$ cat src/rtl/btn_dir_ctrl.sv
// Four-button direction controller: synchronise, debounce and edge-detect each
// button, then hold one pending request and commit it on the next game tick.
module btn_dir_ctrl #(
  parameter int unsigned DEBOUNCE_CYCLES = 1000000,
  parameter logic [1:0]  DIR_RESET       = 2'd0
) (
  input  logic       clk,
  input  logic       rst_n,
  input  logic       btn_t,
  input  logic       btn_d,
  input  logic       btn_l,
  input  logic       btn_r,
  input  logic       tick,
  output logic [1:0] dir,
  output logic       dir_changed,
  output logic [3:0] btn_level,
  output logic [7:0] commit_cnt
);

  typedef enum logic [1:0] {
    DIR_UP    = 2'd0,
    DIR_DOWN  = 2'd1,
    DIR_LEFT  = 2'd2,
    DIR_RIGHT = 2'd3
  } dir_t;

  localparam logic [19:0] CNT_LAST = 20'(DEBOUNCE_CYCLES - 1);

  logic [3:0]  raw;
  logic [3:0]  sync_a;
  logic [3:0]  sync_b;
  logic [3:0]  level;
  logic [3:0]  level_d;
  logic [3:0]  press;
  logic [19:0] cnt [4];

  logic        sel_valid;
  dir_t        sel_dir;
  logic        pend_valid;
  dir_t        pend_dir;
  dir_t        dir_q;

  // Bit order matches btn_level: {r, l, d, t}, i.e. bit index == direction code.
  assign raw = {btn_r, btn_l, btn_d, btn_t};

  function automatic dir_t reverse_of(input dir_t d);
    return dir_t'(d ^ 2'b01);
  endfunction

  always_ff @(posedge clk or negedge rst_n) begin
    if (!rst_n) begin
      sync_a  <= '0;
      sync_b  <= '0;
      level   <= '0;
      level_d <= '0;
      press   <= '0;
      for (int unsigned i = 0; i < 4; i++) begin
        cnt[i] <= '0;
      end
    end else begin
      sync_a  <= raw;
      sync_b  <= sync_a;
      level_d <= level;
      press   <= level & ~level_d;
      for (int unsigned i = 0; i < 4; i++) begin
        if (sync_b[i] == level[i]) begin
          cnt[i] <= '0;
        end else if (cnt[i] == CNT_LAST) begin
          level[i] <= sync_b[i];
          cnt[i]   <= '0;
        end else begin
          cnt[i] <= cnt[i] + 20'd1;
        end
      end
    end
  end

  always_comb begin
    sel_valid = |press;
    sel_dir   = DIR_RIGHT;
    if (press[0]) begin
      sel_dir = DIR_UP;
    end else if (press[1]) begin
      sel_dir = DIR_DOWN;
    end else if (press[2]) begin
      sel_dir = DIR_LEFT;
    end
  end

  // The tick consumes the old pending value; a same-cycle press is written
  // afterwards so it survives as the new pending request.
  always_ff @(posedge clk or negedge rst_n) begin
    if (!rst_n) begin
      dir_q       <= dir_t'(DIR_RESET);
      dir_changed <= 1'b0;
      commit_cnt  <= '0;
      pend_valid  <= 1'b0;
      pend_dir    <= DIR_UP;
    end else begin
      dir_changed <= 1'b0;
      if (tick && pend_valid) begin
        pend_valid <= 1'b0;
        if (pend_dir != dir_q && pend_dir != reverse_of(dir_q)) begin
          dir_q       <= pend_dir;
          dir_changed <= 1'b1;
          commit_cnt  <= commit_cnt + 8'd1;
        end
      end
      if (sel_valid) begin
        pend_valid <= 1'b1;
        pend_dir   <= sel_dir;
      end
    end
  end

  assign dir       = dir_q;
  assign btn_level = level;

endmodule
$ cat config.mk
export PLATFORM = asap7
export DESIGN_NAME = btn_dir_ctrl
export DESIGN_NICKNAME = d
export VERILOG_FILES = /design/src/rtl/btn_dir_ctrl.sv
export SDC_FILE = /design/constraint.sdc
export NUM_CORES = 1
export LEC_CHECK = 0
export ABC_AREA = 1
export BUFFER_PORTS_ARGS = -buffer_cell BUFx2_ASAP7_75t_R
export CORE_MARGIN = 0.5
export CORE_UTILIZATION = 55
export CORNER = BC
export CTS_CLUSTER_SIZE = 8
export DETAILED_ROUTE_END_ITERATION = 10
export GPL_TIMING_DRIVEN = 0
export PLACE_DENSITY = 0.8
export SYNTH_ARGS = -nofsm -noshare
export SYNTH_HDL_FRONTEND = slang
export SYNTH_SLANG_ARGS = --single-unit
$ cat constraint.sdc
# times in ps, capacitances in fF
create_clock -name clk -period 227 [get_ports clk]
set_input_delay 11.35 -clock clk [delete_from_list [all_inputs] [get_ports clk]]
set_output_delay 11.35 -clock clk [all_outputs]
set_load 2 [all_outputs]
==> run metrics, run 1 <==
run status finished, final reports clean; Hold Buf Count CTS 29; register bit total from synthesis 114; Reg power frac 29.9%; CTS max path bufs 2; Final Util 66.3%; Final HPWL DP 992 um; Finished Cell Area 107 sq um; CP Data Arrival Time 240 ps; worst-margin pin slew 202 ps; first-pass GRT wire length 2420 um; Reg clk slew, reported paths 10 ps; vias after detailed routing 5685; Cells after DPL 858; R2R setup slack 31 ps; number of global-route vias before repair 5577; Max IR drop VDD 5.14 mV; RSZ-0062 raised after global routing no; Worst Skew 3.43 ps; max_slew headroom 36.9%; post-CTS setup buffers 0; die area 189 sq um; DIE WIDTH 13.7 um; total negative setup slack 0 ps; CP endpoint cnt[16]; most common cell after layout, fill and taps aside INVx1; CTS tree built; global placement routability congestion 0.537; hold crit path type primary input to async pin; Post-Syn Area per Cell 0.142 sq um; fmax 5.09 GHz; commonest cells after routing, fill and taps aside 116 x INVx1, 114 x DFFASRHQNx1, 114 x TIEHIx1; Power Internal 1.16 mW; IO Count 22; synthesized instance count 629; Critical Setup Path Class flop to flop; P_sw 0.384 mW; clk root buf BUFx4; clock power share 64.7%; M2 wire length 516 um; fraction of layout cells with a size suffix above 1 20.4%; Worst Reg-to-Reg Cells 7; clock sinks 114; total power 1.54 mW; Post-Place Cell Area 98.9 sq um; pwr dens 14400 nW/um^2; Clk Latency, worst-skew pair 61 ps; Sw Share 24.9%; top sig layer M5; Pins Over Slew Limit 0; WP data required 271 ps; final hold violations 0; total track usage 9.64%; DR vias/cell 6.19; placement row count 47; Final min period 196 ps; residual DRC count 0; P&R area growth vs syn 19.6%; Startpoint Class flop; Seq/Total Area, Yosys 48.4%; M3 WL post-DR 751 um; reg2reg end cnt[16]; die span in y 13.7 um; post-synth top area cell DFFASRHQNx1; DRT iter0 DRCs 138; Comb pwr share 5.4%; reg2reg start cnt[0]; NumNets Final 819; overall routed net length 1370 um; CTS resizes 0; Critical path origin cnt[0]; max cap viols 0; Worst Path Max Fanout 7; H-tree depth 4; Synth area leaders DFFASRHQNx1 48%, NOR2x1 7.2%, NAND2x1 6.5%; Lkg Pwr 50.5 nW; Final period util 86.5%; IO Port Bufs 21; Ys Warns 1; worst slack, placed 35.7 ps; Synth top area share 48.4%; DRT antenna net count 0; gr ovfl total 0; post-route worst setup slack 30.6 ps; Distinct cells, synth 28; DRT Pass-1 Iters 3; largest net degree at the start of global routing 62; Inserted Clock Buffers 17; fin cells 919; synthesized area 89.3 sq um; CP Capture Type flop; hold_ws 5.38 ps; Setup-failing EPs final 0; WL/cell 1.49 um; Ant. Diodes 0; CORE AREA 161 sq um; DR WL M4 75 um; fill count 763; Starting Density 55.5%
[power by group through the flow]
stage / clock [mW] / combinational (mW) / sequential (mW)
after floorplan: 0 / 0.0491 / 0.469
after global placement: 0 / 0.0687 / 0.471
after detailed placement: 0 / 0.0723 / 0.470
after CTS: 1.01 / 0.0828 / 0.461
after global routing: 1.03 / 0.0892 / 0.461
final: 0.999 / 0.0835 / 0.461
[cell usage after synthesis]
library cell / number
NAND3x1: 18
OA21x2: 8
INVx2: 2
DFFASRHQNx1: 114
AND3x1: 51
NOR3x1: 5
TIEHIx1: 1
NOR2x2: 7
AND4x1: 12
BUFx3: 2
AO22x1: 1
NAND2x2: 6
AND2x2: 30
OA211x2: 1
AND2x4: 2
OR4x2: 1
OR4x1: 15
AOI21x1: 26
NAND3x2: 1
INVx1: 116
AO21x1: 24
XNOR2x2: 1
BUFx2: 3
OR2x2: 1
NAND2x1: 66
NOR2x1: 74
XOR2x2: 20
OAI21x1: 21
[final cells by class]
cell class                 instances  area, sq um  area share (%)
sequential                       114         43.2            40.5
multi-input combinational        391         40.5            37.9
clock buffer                      27         5.47            5.12
inverter                         118         5.19            4.86
tie                              114         4.99            4.67
timing repair buffer              51         3.98            3.73
tap                               94         2.74            2.57
buffer                             5        0.394           0.369
clock inverter                     5        0.365           0.341
[routing by layer]
layer / global-route usage (%) / up-vias
M1: - / 2239
M2: 21.1 / 3222
M3: 20.7 / 197
M4: 2.29 / 27
M5: 2.85 / 0
M6: 0 / 0
M7: 0 / -
[state kept, by name, summed over array words and instances, names as in the netlist]
signal / count
level_d: 4
btn_level: 4
press: 4
sync_a: 4
pend_dir: 2
commit_cnt: 8
dir_changed: 1
pend_valid: 1
dir: 2
cnt: 80
sync_b: 4
[worst max-delay path: stages, from the launching register on]
cell	delay (ps)
DFFASRHQNx1	52
NOR2x2	15
NAND2x2	18
NOR2x2	17
AND2x4	22
INVx1	11
OAI21x1	26
AOI21x1	16
[worst min path at each step]
stage | slack (ps) | depth (start not counted) | to | from
4_1_cts | 4 | 6 | pend_valid | tick
6_report | 5 | 6 | cnt[56] | rst_n
5_1_grt | 6 | 6 | pend_valid | tick
2_1_floorplan | -6 | 0 | btn_level[0] | rst_n
3_3_place_gp | 12 | 1 | sync_a[0] | btn_t
3_5_place_dp | 12 | 1 | sync_a[2] | btn_l
[kinds of logic after synthesis]
group | synth area share, %
other | 0.0490
buffers and inverters | 6.25
and+or+nand+nor | 31.9
AOI/OAI and AO/OA | 9.68
xor gates and xnor gates | 3.77
DFF | 48.4
(Power assumes the default switching activity.)
==> run 2, diff against run 1 <==
--- a/config.mk
+++ b/config.mk
@@ -5,7 +5,6 @@
 export SDC_FILE = /design/constraint.sdc
 export NUM_CORES = 1
 export LEC_CHECK = 0
-export ABC_AREA = 1
 export BUFFER_PORTS_ARGS = -buffer_cell BUFx2_ASAP7_75t_R
 export CORE_MARGIN = 0.5
 export CORE_UTILIZATION = 55
==> run metrics, run 2 <==
run status finished, final reports clean (unchanged); Commonest cells post-synth 114 x DFFASRHQNx1, 54 x AND3x1, 50 x NAND2x1 (was 116 x INVx1, 114 x DFFASRHQNx1, 74 x NOR2x1); Most flops, register cnt (unchanged); die span in y 12.8 um (was 13.7 um); Lkg Pwr 46.5 nW (was 50.5 nW); CTS tree built (unchanged); overall routed net length 1200 um (was 1370 um); vias after detailed routing 4972 (was 5685); Max IR drop VDD 5.46 mV (was 5.14 mV); Finished Cell Area 95.7 sq um (was 107 sq um); Post-Syn Area per Cell 0.161 sq um (was 0.142 sq um); Worst Reg-to-Reg Cells 7 (unchanged); Clk Latency, worst-skew pair 63 ps (was 61 ps); max FFs per register 80 (unchanged); Ant. Diodes 0 (unchanged); Cells after DPL 697 (was 858); pwr dens 16400 nW/um^2 (was 14400 nW/um^2); Final min period 224 ps (was 196 ps); Max stage delay on crit path 46 ps (was 52 ps); Final period util 98.6% (was 86.5%); Post-Place Cell Area 86.1 sq um (was 98.9 sq um); gr ovfl total 0 (unchanged); RSZ-0062 raised after global routing yes (was no); CP Capture Type flop (unchanged); DR vias/cell 6.38 (was 6.19); clock sinks 114 (unchanged); P&R area growth vs syn 25.1% (was 19.6%); post-synth top area cell DFFASRHQNx1 (unchanged); Worst Skew 4.88 ps (was 3.43 ps); Pins Over Slew Limit 0 (unchanged); fmax 4.47 GHz (was 5.09 GHz); first-pass GRT wire length 2050 um (was 2420 um); residual DRC count 0 (unchanged); synthesized area 76.5 sq um (was 89.3 sq um); Distinct cells, synth 27 (was 28); global placement routability congestion 0.504 (was 0.537); count leader, synth DFFASRHQNx1 (was INVx1); CTS max path bufs 2 (unchanged); total track usage 9.69% (was 9.64%); register bit total from synthesis 114 (unchanged); H-tree depth 4 (unchanged); NumNets Final 688 (was 819); top flop regs cnt: 80 flops, commit_cnt: 8 flops (unchanged); IO Count 22 (unchanged); reg2reg start cnt[22] (was cnt[0]); ys flop type DFFASRHQNx1 (unchanged); Synth top area share 56.5% (was 48.4%); synthesized instance count 475 (was 629); die area 164 sq um (was 189 sq um); Ys Warns 1 (unchanged); DRT Pass-1 Iters 4 (was 3); number of global-route vias before repair 4773 (was 5577); CP Data Arrival Time 270 ps (was 240 ps); Reg clk slew, reported paths 10 ps (about the same); Critical Setup Path Class flop to flop (unchanged); Worst Path Max Fanout 9 (was 7); DRT antenna net count 0 (unchanged); CP Cell Sequence OR5x1 > BUFx3 > OR3x1 > BUFx6f > OR4x2 > OAI21x1 > AND3x2 (was NOR2x2 > NAND2x2 > NOR2x2 > AND2x4 > INVx1 > OAI21x1 > AOI21x1); DIE WIDTH 12.8 um (was 13.7 um); placement row count 43 (was 47); Final HPWL DP 800 um (was 992 um); max cap viols 0 (unchanged); critical path's slowest cell DFFASRHQNx1 (unchanged); R2R setup slack 3 ps (was 31 ps); Startpoint Class flop (unchanged); largest net degree at the start of global routing 50 (was 62); Seq/Total Area, Yosys 56.5% (was 48.4%); DRT iter0 DRCs 76 (was 138); worst-margin pin slew 104 ps (was 202 ps); Synth async-reset ratio 100% (unchanged); WL/cell 1.54 um (was 1.49 um); fraction of layout cells with a size suffix above 1 29.6% (was 20.4%); IO Port Bufs 21 (unchanged); commonest cells after routing, fill and taps aside 114 x DFFASRHQNx1, 114 x TIEHIx1, 59 x BUFx2 (was 116 x INVx1, 114 x DFFASRHQNx1, 114 x TIEHIx1); Starting Density 56.2% (was 55.5%); clk root buf BUFx4 (unchanged); reg2reg end cnt[39] (was cnt[16]); CORE AREA 136 sq um (was 161 sq um); max_slew headroom 67.4% (was 36.9%); hold crit path type primary input to async pin (unchanged); final hold violations 0 (unchanged); WP data required 273 ps (was 271 ps); Setup-failing EPs final 0 (unchanged); fin cells 779 (was 919); Synth area leaders DFFASRHQNx1 57%, AND3x1 6.2%, NAND2x1 5.7% (was DFFASRHQNx1 48%, NOR2x1 7.2%, NAND2x1 6.5%); Inserted Clock Buffers 17 (unchanged)
-- run 2: cell count changes after synthesis, moves of 7 or more --
cell | before | now
OR5x1 | 0 | 9
NOR2x2 | 7 | 0
NAND3x1 | 18 | 0
NAND2x1 | 66 | 50
INVx1 | 116 | 49
XNOR2x2 | 1 | 12
AOI21x1 | 26 | 1
AO21x1 | 24 | 2
OR3x1 | 0 | 31
OR2x2 | 1 | 18
XOR2x2 | 20 | 13
NOR2x1 | 74 | 13
-- run 2: cell families (layout without fill, tap and decap cells) --
family	Yosys count	after routing	synth area share, %
other cells	1	114	0.0572
buf+inv	61	166	4.29
xor+xnor	28	28	5.93
compound gates	29	29	4.23
simple gates	242	242	29.0
flops	114	114	56.5
-- run 2: per-stage QoR --
step	power [mW]	setup TNS [ps]	setup slack (ps)	utilization (%)	hold slack, ps
after floorplan	0.568	-2.28	-2.28	-	-5.55
after global routing	1.61	-0.568	-0.568	70.3	4.71
after detailed placement	0.605	-44.2	-13.0	63.3	12.5
after CTS	1.57	0	0.398	69.6	3.95
final	1.57	0	3.10	70.3	3.95
after global placement	0.598	-30.4	-9.09	62.8	12.4
-- run 2: routing by layer --
layer / vias up / GRT usage, % / share of wire, % / wire length, um
M6: 0 / 0 / 0 / 0
M7: - / 0 / 0 / 0
M4: 30 / 3.40 / 7.2 / 87
M2: 2839 / 20.7 / 36 / 436
M3: 217 / 20.7 / 55 / 659
M5: 0 / 2.74 / 1.4 / 17
M1: 1886 / - / - / -
-- run 2: report_power, final --
part / switching [mW] / internal, mW
registers: 0.0143 / 0.473
clock network: 0.297 / 0.657
logic: 0.0720 / 0.0596
-- run 2: critical path: cells and delay by family, from the launching register on --
| kind | cells | cell delay (ps) |
|---|---|---|
| AOI/OAI and AO/OA | 1 | 11 |
| DFF | 1 | 46 |
| buffers and inverters | 2 | 35 |
| and+or+nand+nor | 4 | 113 |
-- run 2: how the worst max path moves through the flow --
stage | startpoint | endpoint | slack (ps)
floorplan | cnt[40] | cnt[57] | -2
global placement | cnt[40] | cnt[57] | -9
detailed placement | cnt[40] | cnt[57] | -13
CTS | cnt[22] | cnt[39] | 0.4
global route | cnt[0] | cnt[19] | -0.6
finish | cnt[22] | cnt[39] | 3
-- run 2: final cells by class --
class	count	area, sq um
multi-input cells	299	29.9
flip-flops and latches	114	43.2
clock inverters	1	0.0729
well taps	86	2.51
clock buffers	30	5.47
inverters	49	2.14
repair buffers	74	6.23
plain buffers	12	1.14
fillers	660	40.4
tie cells	114	4.99
-- run 2: what timing repair did --
action / CTS / global route
hold buffers: 29 / 0
pin swaps: 3 / 1
resized for setup: 0 / 0
setup buffers: 11 / 11
hold endpoints to repair: 73 / 0
endpoints found under the setup margin: 14 / 10
==> run 3, diff against run 2 <==
==> constraint.sdc (replaced) <==
# times in ps, capacitances in fF
create_clock -name clk -period 227 [get_ports clk]
set_input_delay 22.7 -clock clk [delete_from_list [all_inputs] [get_ports clk]]
set_output_delay 22.7 -clock clk [all_outputs]
set_load 2 [all_outputs]
==> run metrics, run 3 (synthesized netlist as in run 2, its figures left out) <==
H-tree depth 4 (unchanged); CP Data Arrival Time 270 ps (about the same); Inserted Clock Buffers 17 (unchanged); Final min period 224 ps (about the same); Finished Cell Area 95.3 sq um (was 95.7 sq um); total power 1.57 mW (about the same); WL/cell 1.54 um (about the same); number of global-route vias before repair 4737 (was 4773); GR Util M4 3.40% (unchanged); DRT iter0 DRCs 83 (was 76); Worst Skew 4.19 ps (was 4.88 ps); CTS tree built (unchanged); run status finished, final reports clean (unchanged); worst-margin pin slew 104 ps (about the same); area of the multi-input gates 29.9 sq um (unchanged); worst slack, placed -13.0 ps (unchanged); Starting Density 56.2% (unchanged); overall routed net length 1190 um (was 1200 um); M3 GRT Util 20.6% (was 20.7%); Final period util 98.7% (was 98.6%); CP Capture Type flop (unchanged); M2 GRT Util 20.7% (about the same); Clk Latency, worst-skew pair 62 ps (was 63 ps); vias after detailed routing 4957 (was 4972); Setup-failing EPs final 0 (unchanged); max cap viols 0 (unchanged); max FFs per register 80 (unchanged); placement row count 43 (unchanged); fin cells 774 (was 779); hold crit path type primary input to async pin (unchanged); CORE AREA 136 sq um (unchanged); largest net degree at the start of global routing 50 (unchanged); total track usage 9.66% (was 9.69%); die area 164 sq um (unchanged); P&R area growth vs syn 24.7% (was 25.1%); max_slew headroom 67.4% (about the same); DIE WIDTH 12.8 um (unchanged); IO Count 22 (unchanged); Final Util 70.1% (was 70.3%); IO Port Bufs 21 (unchanged); flip-flop and latch area 43.2 sq um (unchanged); top flop regs cnt: 80 flops, commit_cnt: 8 flops (unchanged); NumNets Final 683 (was 688); DRT Pass-1 Iters 4 (unchanged); commonest cells after routing, fill and taps aside 114 x DFFASRHQNx1, 114 x TIEHIx1, 54 x AND3x1, 54 x BUFx2, 50 x NAND2x1 (was 114 x DFFASRHQNx1, 114 x TIEHIx1, 59 x BUFx2); Lkg Pwr 46.3 nW (was 46.5 nW); Startpoint Class flop (unchanged); fraction of layout cells with a size suffix above 1 29.1% (was 29.6%); post-route worst setup slack 3.01 ps (was 3.10 ps); WP data required 273 ps (about the same); Most flops, register cnt (unchanged); fill count 662 (was 660); Critical Setup Path Class flop to flop (unchanged); Final HPWL DP 800 um (unchanged); die span in y 12.8 um (unchanged); residual DRC count 0 (unchanged); DRT antenna net count 0 (unchanged); Max IR drop VDD 5.45 mV (was 5.46 mV); Reg clk slew, reported paths 10 ps (about the same); Ant. Diodes 0 (unchanged); final hold violations 0 (unchanged); Pins Over Slew Limit 0 (unchanged); gr ovfl total 0 (unchanged); grt peak-use layer M2 (unchanged); Post-Place Cell Area 86.1 sq um (unchanged); clk root buf BUFx4 (unchanged); clock sinks 114 (unchanged); DR vias/cell 6.40 (was 6.38); pwr dens 16500 nW/um^2 (was 16400 nW/um^2); CTS max path bufs 2 (unchanged); first-pass GRT wire length 2040 um (was 2050 um); global placement routability congestion 0.504 (unchanged); Worst Path Max Fanout 9 (unchanged); RSZ-0062 raised after global routing yes (unchanged); fmax 4.46 GHz (was 4.47 GHz); Cells after DPL 697 (unchanged)
-- run 3: cell count changes in the layout (fill, tap and decap cells not counted), sizes merged --
cell	before	now
BUF	116	111
-- run 3: final cells by class --
| type | instances | share of cell area [%] |
|---|---|---|
| flip-flops and latches | 114 | 45.3 |
| multi-input cells | 299 | 31.4 |
| repair buffers | 69 | 6.15 |
| clock buffers | 30 | 5.74 |
| tie cells | 114 | 5.23 |
| well taps | 86 | 2.63 |
| inverters | 49 | 2.25 |
| plain buffers | 12 | 1.19 |
| clock inverters | 1 | 0.0765 |
-- run 3: worst max-delay path, stage by stage, from the launching register on --
cell	delay [ps]
DFFASRHQNx1	46
OR5x1	34
BUFx3	18
OR3x1	23
BUFx6f	17
OR4x2	36
OAI21x1	11
AND3x2	21
-- run 3: final timing paths --
| kind | start | slack, ps | end | depth (start not counted) |
|---|---|---|---|---|
| max in group asynchronous | rst_n | 163 | cnt[38] | 6 |
| worst min-delay path | rst_n | 3 | cnt[1] | 5 |
| worst max-delay path | cnt[22] | 3 | cnt[39] | 7 |
| worst min register to register | sync_a[3] | 28 | sync_b[3] | 1 |
| worst max register to register | cnt[22] | 3 | cnt[39] | 7 |
| min in group clk | btn_d | 7 | sync_a[1] | 5 |
-- run 3: timing repair --
item | CTS | global route
resized for setup | 0 | 0
pin swaps | 3 | 1
setup buffers | 11 | 11
hold buffers | 24 | 0
setup endpoints to repair | 14 | 10
hold endpoints to repair | 38 | 0
-- run 3: power breakdown --
group          leakage [nW]  internal (mW)  total (mW)  switching [mW]
Combinational          29.4         0.0582       0.130          0.0716
Clock                  5.10          0.657       0.953           0.296
Sequential             11.8          0.473       0.488          0.0143
-- run 3: per-layer routing --
metal / routed length (um) / share of wire (%) / vias up
M2: 433 / 36 / 2833
M3: 654 / 55 / 214
M5: 18 / 1.5 / 0
M1: - / - / 1877
M4: 87 / 7.3 / 33
M6: 0 / 0 / 0
M7: 0 / 0 / -
-- run 3: stage by stage --
stage | hold slack, ps | setup TNS [ps]
CTS | 3.40 | 0
finish | 2.76 | 0
global route | 3.16 | -0.568
floorplan | 5.80 | -2.28
global placement | 23.8 | -30.4
detailed placement | 23.8 | -44.2
